### config.mk
export PLATFORM = ihp-sg13g2
export DESIGN_NAME = pipe_hazard_ctrl
export DESIGN_NICKNAME = d
export VERILOG_FILES = /design/src/rtl/pipe_hazard_ctrl.sv
export SDC_FILE = /design/constraint.sdc
export NUM_CORES = 1
export LEC_CHECK = 0
export BUFFER_PORTS_ARGS = -buffer_cell sg13g2_buf_2
export CAP_MARGIN = 20
export CORE_MARGIN = 24
export CORE_UTILIZATION = 25
export DETAILED_ROUTE_END_ITERATION = 8
export HOLD_SLACK_MARGIN = 0.12
export PLACE_DENSITY_LB_ADDON = 0.25
export RECOVER_POWER = 25
export SYNTH_ARGS = -nofsm -noshare
export SYNTH_HDL_FRONTEND = slang
export SYNTH_SLANG_ARGS = --single-unit
### constraint.sdc
create_clock -name i_clk -period 1.77 [get_ports i_clk]
set_input_delay 0 -clock i_clk [delete_from_list [all_inputs] [get_ports i_clk]]
set_output_delay 0 -clock i_clk [all_outputs]
set_load 0.05 [all_outputs]
### src/rtl/pipe_hazard_ctrl.sv
// Pipeline sequencing controller: load-use stalls, redirect flushes, dmem wait freeze with watchdog.
// Define PIPE_HAZARD_PERF_CNT_EN to build the saturating hazard performance counters.
module pipe_hazard_ctrl #(
  parameter int unsigned WAIT_MAX = 16,
  parameter int unsigned CNT_W    = 32
) (
  input  logic             i_clk,
  input  logic             i_reset,
  input  logic [4:0]       i_id_rs1_addr,
  input  logic [4:0]       i_id_rs2_addr,
  input  logic             i_id_rs1_used,
  input  logic             i_id_rs2_used,
  input  logic [4:0]       i_ex_rd_addr,
  input  logic             i_ex_rd_wren,
  input  logic             i_ex_mem_ren,
  input  logic             i_ex_redirect,
  input  logic             i_dmem_req,
  input  logic             i_dmem_ack,
  output logic             o_pc_en,
  output logic             o_if_id_en,
  output logic             o_if_id_flush,
  output logic             o_id_ex_flush,
  output logic             o_pipe_freeze,
  output logic             o_mem_timeout
`ifdef PIPE_HAZARD_PERF_CNT_EN
  ,
  output logic [CNT_W-1:0] o_stall_cnt,
  output logic [CNT_W-1:0] o_flush_cnt,
  output logic [CNT_W-1:0] o_wait_cnt
`endif
);

  typedef enum logic [1:0] {
    RUN      = 2'd0,
    MEM_WAIT = 2'd1,
    TIMEOUT  = 2'd2
  } state_t;

  state_t     state;
  logic [7:0] wd_cnt;
  logic       lu;
  logic       mw;
  logic       run_wait;
  logic       run_redirect;
  logic       run_stall;

  // RUN-state decisions in priority order: wait beats redirect beats load-use.
  always_comb begin
    lu = i_ex_mem_ren && i_ex_rd_wren && (i_ex_rd_addr != 5'd0) &&
         (((i_ex_rd_addr == i_id_rs1_addr) && i_id_rs1_used) ||
          ((i_ex_rd_addr == i_id_rs2_addr) && i_id_rs2_used));
    mw           = i_dmem_req && !i_dmem_ack;
    run_wait     = (state == RUN) && mw;
    run_redirect = (state == RUN) && !mw && i_ex_redirect;
    run_stall    = (state == RUN) && !mw && !i_ex_redirect && lu;
  end

  // Outputs are forced to the free-running pattern while reset is held.
  always_comb begin
    o_pc_en       = 1'b1;
    o_if_id_en    = 1'b1;
    o_if_id_flush = 1'b0;
    o_id_ex_flush = 1'b0;
    o_pipe_freeze = 1'b0;
    if (i_reset) begin
      if (run_wait || (state == MEM_WAIT)) begin
        o_pc_en       = 1'b0;
        o_if_id_en    = 1'b0;
        o_pipe_freeze = 1'b1;
      end else if (run_redirect || (state == TIMEOUT)) begin
        o_if_id_flush = 1'b1;
        o_id_ex_flush = 1'b1;
      end else if (run_stall) begin
        o_pc_en       = 1'b0;
        o_if_id_en    = 1'b0;
        o_id_ex_flush = 1'b1;
      end
    end
  end

  always_ff @(posedge i_clk or negedge i_reset) begin
    if (!i_reset) begin
      state         <= RUN;
      wd_cnt        <= '0;
      o_mem_timeout <= 1'b0;
    end else begin
      case (state)
        RUN: begin
          if (mw) begin
            state  <= MEM_WAIT;
            wd_cnt <= 8'd1;
          end
        end
        MEM_WAIT: begin
          wd_cnt <= wd_cnt + 8'd1;
          // An ack on the final allowed cycle still completes normally.
          if (i_dmem_ack) begin
            state <= RUN;
          end else if (wd_cnt == 8'(WAIT_MAX)) begin
            state         <= TIMEOUT;
            o_mem_timeout <= 1'b1;
          end
        end
        TIMEOUT: state <= RUN;
        default: state <= RUN;
      endcase
    end
  end

`ifdef PIPE_HAZARD_PERF_CNT_EN
  always_ff @(posedge i_clk or negedge i_reset) begin
    if (!i_reset) begin
      o_stall_cnt <= '0;
      o_flush_cnt <= '0;
      o_wait_cnt  <= '0;
    end else begin
      if (run_stall && (o_stall_cnt != '1))
        o_stall_cnt <= o_stall_cnt + 1'b1;
      if (run_redirect && (o_flush_cnt != '1))
        o_flush_cnt <= o_flush_cnt + 1'b1;
      if ((state == MEM_WAIT) && (o_wait_cnt != '1))
        o_wait_cnt <= o_wait_cnt + 1'b1;
    end
  end
`endif

endmodule

Yosys cells after proc, flatten, opt, wreduce, memory -nomap -nowiden:

Cells that the tools add are included.

* flip-flop bits (word level): 11
* output and inout bits: 6

* add/sub/neg operators: 1
* equal/unequal tests: 7
* multiplexer cells: 19
* bitwise gates (word level): 1
* reductions and logical operators: 23

Operator list (number)
* 8-bit one-hot mux with 2 select lines: 1
* 1-bit 2-to-1 mux: 13
* 1-bit logical AND: 11
* 5-bit equality test: 2
* 8-bit by 1-bit adder with 8-bit output (second input constant): 1
* 8-bit by 5-bit equality test with 1-bit output (second input constant): 1
* 8-bit 2-to-1 mux: 1
* 2-bit 2-to-1 mux: 3
* 5-bit nonzero test: 1
* 2-bit one-hot mux with 2 select lines: 1
* 2-bit AND reduction: 2
* 1-bit zero test: 3
* 1-bit logical OR: 3
* 3-bit by 2-bit inequality test with 1-bit output (second input constant): 1
* 3-bit AND reduction: 1
* 2-bit by 1-bit equality test with 1-bit output (second input constant): 1
* 2-bit equality test (second input constant): 1
* 2-bit zero test: 1
* 2-bit inequality test (second input constant): 1
* 2-bit nonzero test: 1
* 1-bit inverter: 1

Logic depth before layout (Yosys ltp):

Gate-level depths: netlist of the first run.

* word-level depth: 10
* depth in mapped cells: 7
* mapped depth without buffers: 5

Least setup slack after synthesis of the first run:

OpenSTA, ideal clock, no wires.

* path type: reg-to-output
* start point: register state[0]
* end point: output o_pc_en
* data arrival time: 1445 ps
* setup slack: 325 ps
* cell stages (with the launch flop): 8
* path buffers: 3
* cells stage by stage: dfrbpq_1 -> buf_4 -> inv_2 -> a21o_1 -> buf_8 -> nor2_1 -> nor2_1 -> buf_1

* cells in the longest elaborated chain, start to end: 8

RTL lines
* start, declared: line 39 `state_t state;`
* start signal, assigned: line 83 `state <= RUN;`
* start signal, assigned: line 90 `state <= MEM_WAIT;`
* start signal, assigned: line 98 `state <= RUN;`
* 2-bit zero test: line 53, 54, 55
* 1-bit logical AND: line 54, 55
* 1-bit logical AND (2 in a row): line 55 `run_stall = (state == RUN) && !mw && !i_ex_redirect && lu;`
* 1-bit 2-to-1 mux (2 in a row)
* 1-bit 2-to-1 mux (*) (2 in a row)
* end, declared: line 19 `output logic o_pc_en,`

Mark *: on every way between the ends. The rest lies on a longest branch, timed or not.

Worst setup path after layout of the first run:

* start point: register wd_cnt[4]
* end point: register state[0]

* cells in the longest elaborated chain, start to end: 3

RTL lines
* start, declared: line 40 `logic [7:0] wd_cnt;`
* start signal, assigned: line 95 `wd_cnt <= wd_cnt + 8'd1;`
* 8-bit by 5-bit equality test with 1-bit output: line 99 `end else if (wd_cnt == 8'(WAIT_MAX)) begin`
* 3-bit by 2-bit inequality test with 1-bit output (no line)
* 2-bit AND reduction (no line)
* end signal, assigned: line 98
* end signal, assigned: line 100 `state <= TIMEOUT;`
* end signal, assigned: line 104 `TIMEOUT: state <= RUN;`

No other way between the ends.
A chain may end at the register's enable or synchronous reset.

==> flow_summary.json, run 1 <==
{
  "place.detailed.hpwl_um": 2589,
  "ys_ff_latch": 11,
  "cp-start-kind": "flip-flop",
  "die_area_um2": 14750,
  "p_int_uw": 495.8,
  "num_vias": 718,
  "synth_comb_area_leader": "simple AND/OR/NAND/NOR gates",
  "critPathArrivalTime_ns": 1.22,
  "antenna_found_initial": 0,
  "syn-instance-count": 90,
  "multi_input_area_um2": 693.1,
  "endpoint_kind": "flip-flop",
  "crit_buf_inv": 2,
  "gp_congestion": 0.5132,
  "criticalPathCategory": "flip-flop to flip-flop",
  "drt_iter0_markers": 50,
  "fp.coreArea_um2": 4964,
  "drt_pass1_iterations": 4,
  "maxSlewViolCount": 0,
  "wire_per_inst_um": 24.83,
  "hp-class": "flip-flop to flip-flop",
  "ant_nets": 0,
  "cts-root-buf": "buf_4",
  "critPathMaxStageDelay_ns": 0.38,
  "tightestPinTransition_ns": 0.2176,
  "clockBufferDepth": 2,
  "slew_headroom_pct": 91.32,
  "cts_setup_buffers": 0,
  "drv_fanout": 0,
  "synth_xor_area_share_pct": 10.77,
  "synth.distinct_cells": 26,
  "fin_nets": 150,
  "hold_start": "o_mem_timeout",
  "placed_area_um2": 1573,
  "overflow": 0,
  "setup_violations": 0,
  "comb_power_share_pct": 18.5,
  "crit_start": "wd_cnt[4]",
  "diodes": 0,
  "seqCellArea_um2": 538.9,
  "rsz0062_at_grt": "false",
  "tns_ns": 0,
  "drc": 0,
  "io_buffers": 29,
  "first_global_vias": 776,
  "syn-num-nets": 114,
  "io_pins": 30,
  "via_per_inst": 5.744,
  "clock_latency_ns": 0.17,
  "grt_use_total_pct": 3.126,
  "hold_viol": 0,
  "holdWs_ns": 0.3097,
  "grt_pass1_wl_um": 4960,
  "post-synth-top-count-cell": "dfrbpq_1",
  "power_switching_share_pct": 21.89,
  "max_freq_ghz": 0.8602,
  "grt_max_degree": 9,
  "status": "finished, final reports clean",
  "fin_crit_ns": 1.162,
  "power.density_nw_per_um2": 380.8,
  "postCtsResizedCells": 0,
  "yosysTopAreaCellShare_pct": 39.98,
  "die_y_um": 121.4,
  "ys.flop_type": "dfrbpq_1",
  "r2r-start": "wd_cnt[4]",
  "cts_tree": "done",
  "power.share.clock_pct": 18.7,
  "cellLeakagePower_nw": 209.0,
  "synthesis.area_um2": 1348,
  "h-tree-depth": 1,
  "crit_slowest_cell": "dlygate4sd3_1",
  "rows": 18,
  "synth-simple-area-share_pct": 25.57,
  "worstPathRequired_ns": 1.82,
  "floorplan.initialDensity_pct": 27.16,
  "cp_top_family": "buffers and inverters",
  "vdd_drop_max_mv": 2.024,
  "synth_area_per_cell_um2": 14.98,
  "crit_fanout": 4,
  "fp.dieW_um": 121.4,
  "power.switching_uw": 139.0,
  "synth_area_leaders": "dfrbpq_1 40%, xor2_1 8.6%, nor4_1 7.3%, o21ai_1 4.0%, inv_1 3.6%",
  "sequentialPowerShare_pct": 62.7,
  "synth.mux.area_fraction_pct": 1.481,
  "cts_sinks": 11,
  "totalWireLength_um": 3104,
  "stdcell_area_um2": 1667,
  "ys_seq_area_share_pct": 39.98,
  "crit_top_cell": "nor4_1",
  "maxCapViolCount": 0,
  "synth_compound_area_share_pct": 13.58,
  "fin_crit_sh_pct": 65.68,
  "cp_cell_sequence": "inv_1, nor4_1, nand2_1, nor2_1, nor4_1, dlygate4sd3_1",
  "final_layout_size_suffix_gt1_share_pct": 26.40,
  "tapCellCount": 0,
  "synthTopCellsByCount": "11 x dfrbpq_1, 9 x inv_1, 9 x nor4_1",
  "cts.clk_slew.worst_paths_ns": 0.04,
  "yosysTopAreaCell": "dfrbpq_1",
  "finClkSkew_ns": 0.003277,
  "cts_made_buffers": 3,
  "syn2layout_area_growth_pct": 23.69,
  "synth.yosys.warnings": 1,
  "fillers": 351
}
sequential cells by signal (all words and copies together), names as in the netlist:
name and count:
state 2, wd_cnt 8, o_mem_timeout 1
power by group through the flow:
stage / logic (mW) / clock network (mW) / registers, mW
2_1_floorplan: 0.0778 / 0 / 0.396
3_3_place_gp: 0.111 / 0 / 0.401
3_5_place_dp: 0.114 / 0 / 0.402
4_1_cts: 0.119 / 0.122 / 0.397
5_1_grt: 0.130 / 0.132 / 0.402
6_report: 0.118 / 0.119 / 0.398
worst register-to-register path, stage delays in order (launching register included):
cell and delay (ns):
dfrbpq_1 0.22, inv_1 0.07, nor4_1 0.16, nand2_1 0.11, nor2_1 0.07, nor4_1 0.04
dlygate4sd3_1 0.38
what timing repair did:
action / 4_1_cts / 5_1_grt
hold buffers: 3 / 0
hold endpoints to repair: 7 / 0
setup endpoints to repair: 0 / 0
cell type report:
type / instances / area share (%)
clock inverter: 1 / 0.3264
multi-input combinational: 65 / 41.57
inverter: 10 / 3.373
clock buffer: 3 / 2.612
sequential: 11 / 32.32
timing repair buffer: 35 / 19.80
final timing paths:
kind,cells after the start,slack (ns),to
worst max-delay path,6,0.61,state[0]
worst min-delay path,1,0.31,o_mem_timeout
worst max register to register,6,0.61,state[0]
worst min register to register,1,0.31,o_mem_timeout
max in group asynchronous,3,1.01,o_mem_timeout
min in group asynchronous,2,0.50,wd_cnt[2]
metal layers:
layer | global-route usage (%) | share of wire, % | vias up | wire length, um
Metal4 | 0 | 0.71 | 0 | 22
Metal5 | 0 | 0 | - | 0
Metal1 | - | - | 396 | -
Metal3 | 5.078 | 44 | 8 | 1381
Metal2 | 7.732 | 55 | 314 | 1700
stage by stage:
stage          utilization [%]  setup WS, ns  power, mW  instances
6_report                 33.59        0.6075     0.6350        125
4_1_cts                  33.66        0.6033     0.6383        125
2_1_floorplan                -        0.3252     0.4743         90
3_5_place_dp             31.69        0.7290     0.5154        118
3_3_place_gp             31.69        0.7626     0.5114        118
5_1_grt                  33.59        0.5152     0.6647        125
cell families (layout without fill, tap and decap cells):
group                     after synthesis  in the layout
AOI/OAI and AO/OA                      17             17
buffers and inverters                  14             49
xor gates and xnor gates               10             10
DFF                                    11             11
muxes                                   1              1
and+or+nand+nor                        37             37
cell usage in the layout, fill, tap and decap left out, types with 4 or more instances in the layout:
cell / n
buf_2: 27
dfrbpq_1: 11
inv_1: 10
nor4_1: 9
xor2_1: 8
nand2_1: 6
o21ai_1: 6
nor2_1: 5
nor3_1: 5
buf_1: 5
nand3_1: 4
a22oi_1: 4
Power figures use the tool's default switching activity.
==> inputs of run 2 (changes only) <==
Clock period 1.77 ns to 1.1 ns, I/O delays scaled along.
==> run 2 against run 1 <==
Against the previous run: power rose by 64%; core utilization rose by 2.0 points; critical path type unchanged; setup slack got worse by 0.51 ns; worst hold slack improved by 0.0031 ns; cell count rose by 4.8%; critical endpoint is now wd_cnt[7]; clock power rose by 57%.
==> flow_summary.json, run 2 (same netlist as run 1, synthesis figures left out) <==
{
  "maxCapViolCount": 0,
  "grt_max_degree": 9,
  "die_area_um2": 14750,
  "totalWireLength_um": 3145,
  "via_per_inst": 5.626,
  "criticalPathCategory": "flip-flop to flip-flop",
  "cellLeakagePower_nw": 206.8,
  "worstPathRequired_ns": 1.14,
  "tightestPinTransition_ns": 0.2203,
  "multi_input_area_um2": 720.3,
  "status": "finished, final reports clean",
  "drt_pass1_iterations": 4,
  "cts-root-buf": "buf_4",
  "postLayoutSetupSlackWorst_ns": 0.09869,
  "wire_per_inst_um": 24.01,
  "ant_nets": 0,
  "critPathArrivalTime_ns": 1.04,
  "endpoint_kind": "flip-flop",
  "r2r-start": "wd_cnt[3]",
  "syn2layout_area_growth_pct": 31.09,
  "drv_fanout": 0,
  "clockBufferDepth": 2,
  "overflow": 0,
  "final_cells": 131,
  "hp-class": "flip-flop to flip-flop",
  "io_buffers": 29,
  "gp_congestion": 0.5536,
  "rows": 18,
  "drt_iter0_markers": 25,
  "holdWs_ns": 0.3128,
  "cp-start-kind": "flip-flop",
  "vdd_drop_max_mv": 4.795,
  "hold_viol": 0,
  "fp.dieW_um": 121.4,
  "layout_commonest_cell": "buf_2",
  "setup_violations": 0,
  "r2r_cells": 5,
  "final_cell_mix": "25 x buf_2, 10 x inv_1, 10 x dfrbpq_1, 10 x buf_1, 9 x nor4_1",
  "reg_top3": "wd_cnt x8, state x2, o_mem_timeout x1",
  "critPathMaxStageDelay_ns": 0.22,
  "final_layout_size_suffix_gt1_share_pct": 30.53,
  "grt_pass1_wl_um": 4874,
  "cts_sinks": 11,
  "crit_slowest_cell": "dfrbpq_1",
  "place.detailed.hpwl_um": 2648,
  "die_y_um": 121.4,
  "r2r_end": "wd_cnt[7]",
  "hold_start": "o_mem_timeout",
  "fillers": 336,
  "final_core_util_pct": 35.60,
  "h-tree-depth": 1,
  "largest-register": "wd_cnt",
  "num_vias": 737,
  "power.density_nw_per_um2": 587.9,
  "max_freq_ghz": 0.9987,
  "diodes": 0,
  "clock_latency_ns": 0.17,
  "largest_reg_flops": 8,
  "first_global_vias": 768,
  "r2r_slack_ns": 0.1,
  "io_pins": 30,
  "seqCellArea_um2": 540.7,
  "cp_cell_sequence": "and4_2, nand3_1, nor4_1, nor2b_1, o21ai_1",
  "floorplan.initialDensity_pct": 27.16,
  "crit_fanout": 5,
  "antenna_found_initial": 0,
  "fp.coreArea_um2": 4964,
  "rsz0062_at_grt": "false",
  "fin_crit_sh_pct": 91.03,
  "cts_made_buffers": 3,
  "drc": 0,
  "maxSlewViolCount": 0,
  "finClkSkew_ns": 0.003306,
  "fin_nets": 156,
  "cts.clk_slew.worst_paths_ns": 0.04,
  "grt_use_total_pct": 3.084,
  "pre_cts_ws_ns": 0.1169,
  "cts_tree": "done",
  "crit_start": "wd_cnt[3]",
  "tapCellCount": 0,
  "slew_headroom_pct": 91.22,
  "hold_depth": 1,
  "fin_crit_ns": 1.001,
  "place_inst": 124,
  "hold_end": "o_mem_timeout"
}
## run 2: repair_timing
action                                  CTS  global route
endpoints found under the hold margin     6             0
endpoints found under the setup margin    0             4
setup buffers                             0             1
resized for setup                         0             6
hold buffers                              3             0
## run 2: worst max-delay path by stage
stage	depth (start not counted)	to	slack (ns)
after detailed placement	5	wd_cnt[7]	0.12
after floorplan	7	o_pc_en	-0.02
after global placement	5	wd_cnt[7]	0.15
final	5	wd_cnt[7]	0.1
after global routing	5	o_id_ex_flush	0.005
after CTS	5	o_id_ex_flush	0.02
## run 2: per-stage QoR
step | power [mW] | TNS [ns] | cell area, um2
2_1_floorplan | 0.7655 | -0.02172 | 1363
3_3_place_gp | 0.8488 | 0 | 1638
3_5_place_dp | 0.8488 | 0 | 1638
4_1_cts | 1.044 | 0 | 1736
5_1_grt | 1.094 | 0 | 1767
6_report | 1.039 | 0 | 1767
## run 2: power by group
group          internal (mW)  switching [mW]  total (mW)
logic                  0.114           0.126       0.239
clock network          0.103          0.0842       0.187
registers              0.598          0.0142       0.613
## run 2: area by class of cell
| cell class | instances | share of cell area (%) |
|---|---|---|
| Multi-Input combinational cell | 65 | 40.76 |
| Timing Repair Buffer | 41 | 22.69 |
| Inverter | 10 | 3.183 |
| Clock inverter | 1 | 0.3080 |
| Sequential cell | 11 | 30.60 |
| Clock buffer | 3 | 2.464 |
## run 2: metal layers
metal,wire (um),up-vias,part of all wire (%),global-route usage [%]
Metal5,0,-,0,0
Metal4,27,0,0.86,0
Metal3,1658,12,53,5.502
Metal2,1458,313,46,6.985
Metal1,-,412,-,-
## run 2: critical path: cells and delay by family (launching register included)
| family | cells | cell delay (ns) |
|---|---|---|
| DFF | 1 | 0.22 |
| and+or+nand+nor | 4 | 0.59 |
| AOI/OAI and AO/OA | 1 | 0.07 |
==> inputs of run 3 (changes only) <==
Settings changed: BUFFER_PORTS_ARGS -buffer_cell sg13g2_buf_2 to -buffer_cell sg13g2_buf_4.
==> run 3 against run 2 <==
Against the previous run: design area increased by 7.8%; cell count stayed put; critical path type unchanged; sequential share of layout area fell by 2.2 points; largest cell class unchanged; first-iteration DRC count increased by 12%; via count is 0.81% lower; die area did not move; clock skew fell by 0.0031 ns; critical path depth unchanged; critical endpoint unchanged; setup slack got worse by 0.021 ns; sequential cell count did not move; combinational power grew 4%.
==> flow_summary.json, run 3 (same netlist as run 1, synthesis figures left out) <==
{
  "floorplan.initialDensity_pct": 27.16,
  "overflow": 0,
  "finClkSkew_ns": 0.0002445,
  "io_pins": 30,
  "hold_depth": 2,
  "gp_congestion": 0.5472,
  "crit_buf_inv": 0,
  "sequentialPowerShare_pct": 58.4,
  "cts_made_buffers": 3,
  "crit_fanout": 6,
  "comb_power_share_pct": 23.4,
  "r2r_cells": 5,
  "hold_start": "i_dmem_ack",
  "cp_top_family": "simple AND/OR/NAND/NOR gates",
  "maxCapViolCount": 0,
  "maxSlewViolCount": 0,
  "tapCellCount": 0,
  "r2r_end": "wd_cnt[7]",
  "io_buffers": 29,
  "num_vias": 731,
  "drv_fanout": 0,
  "fin_nets": 156,
  "grt_pass1_wl_um": 4924,
  "cts-root-buf": "buf_4",
  "antenna_found_initial": 0,
  "largest_reg_flops": 8,
  "die_area_um2": 14750,
  "syn2layout_area_growth_pct": 41.32,
  "stdcell_area_um2": 1905,
  "layout_commonest_cell": "buf_4",
  "r2r-start": "wd_cnt[2]",
  "fin_crit_sh_pct": 92.92,
  "cts_tree": "done",
  "ant_nets": 0,
  "hold_viol": 0,
  "p_int_uw": 832.0,
  "via_per_inst": 5.580,
  "first_global_vias": 773,
  "power.switching_uw": 230.8,
  "place.detailed.hpwl_um": 2687,
  "grt_use_total_pct": 3.126,
  "grt_max_degree": 9,
  "rows": 18,
  "tns_ns": 0,
  "cts_sinks": 11,
  "hp-class": "input port to flip-flop",
  "final_cell_mix": "28 x buf_4, 11 x buf_1, 10 x inv_1, 10 x dfrbpq_1, 9 x nor4_1",
  "h-tree-depth": 1,
  "crit_slowest_cell": "dfrbpq_1",
  "die_y_um": 121.4,
  "r2r_slack_ns": 0.08,
  "setup_violations": 0,
  "clock_latency_ns": 0.17,
  "slew_headroom_pct": 91.22,
  "tightestPinTransition_ns": 0.2201,
  "final_cells": 131,
  "fin_crit_ns": 1.022,
  "max_freq_ghz": 0.9783,
  "place_inst": 123,
  "status": "finished, final reports clean",
  "critPathMaxStageDelay_ns": 0.24,
  "fp.dieW_um": 121.4,
  "wire_per_inst_um": 24.69,
  "power.density_nw_per_um2": 558.0,
  "placed_area_um2": 1782,
  "reg_top3": "wd_cnt x8, state x2, o_mem_timeout x1",
  "crit_top_cell": "o21ai_1",
  "endpoint_kind": "flip-flop",
  "cp-start-kind": "flip-flop",
  "clockBufferDepth": 2,
  "drt_iter0_markers": 28,
  "critPathArrivalTime_ns": 1.08,
  "totalWireLength_um": 3234,
  "worstPathRequired_ns": 1.15,
  "largest-register": "wd_cnt",
  "power_switching_share_pct": 21.71,
  "drc": 0,
  "final_layout_size_suffix_gt1_share_pct": 30.53,
  "vdd_drop_max_mv": 2.738,
  "diodes": 0,
  "cts.clk_slew.worst_paths_ns": 0.04,
  "cellLeakagePower_nw": 201.9,
  "hold_end": "state[0]",
  "cp_cell_sequence": "and4_2, nand3_1, o21ai_1, nor2b_1, o21ai_1",
  "power.share.clock_pct": 18.2,
  "criticalPathCategory": "flip-flop to flip-flop",
  "fp.coreArea_um2": 4964,
  "drt_pass1_iterations": 4
}
-- run 3: power by group through the flow --
stage                     Sequential [mW]  Clock, mW  Combinational, mW
after floorplan                     0.638          0              0.128
after global placement              0.625          0              0.238
after detailed placement            0.626          0              0.239
after CTS                           0.619      0.200              0.247
after global routing                0.622      0.215              0.276
final                               0.621      0.193              0.249
-- run 3: through the flow --
step	hold WS, ns	total power, mW	setup WS (ns)	utilization (%)
3_3_place_gp	0.1479	0.8621	0.1417	35.89
2_1_floorplan	0.06144	0.7655	-0.02172	-
5_1_grt	0.1287	1.113	-0.003013	38.38
3_5_place_dp	0.1474	0.8651	0.1046	35.89
4_1_cts	0.2957	1.066	0.01509	37.87
6_report	0.1158	1.063	0.07785	38.38
-- run 3: worst max-delay path by stage --
| stage | startpoint | end | slack [ns] | cells past startpoint |
|---|---|---|---|---|
| final | wd_cnt[2] | wd_cnt[7] | 0.08 | 5 |
| after global routing | state[1] | o_if_id_en | -0.003 | 6 |
| after CTS | i_dmem_ack | o_id_ex_flush | 0.02 | 7 |
| after detailed placement | wd_cnt[2] | wd_cnt[7] | 0.10 | 5 |
| after global placement | wd_cnt[2] | wd_cnt[7] | 0.14 | 5 |
| after floorplan | state[0] | o_pc_en | -0.02 | 7 |
-- run 3: per-layer routing --
metal   GRT usage (%)  up-vias  wire length, um
Metal5              0        -                0
Metal4              0        0               21
Metal3          5.726        5             1662
Metal1              -      410                -
Metal2          6.888      316             1551
-- run 3: layout make-up --
type | count | area [um2]
Timing Repair Buffer | 41 | 537.1
Sequential cell | 11 | 540.7
Clock inverter | 1 | 5.443
Inverter | 10 | 56.25
Clock buffer | 3 | 43.55
Multi-Input combinational cell | 65 | 722.1
Fill cell | 321 | 3059
-- run 3: timing repair --
action	4_1_cts	5_1_grt
setup buffers	0	2
gates resized for setup	0	7
setup endpoints to repair	0	4
endpoints found under the hold margin	7	0
hold buffers	3	0
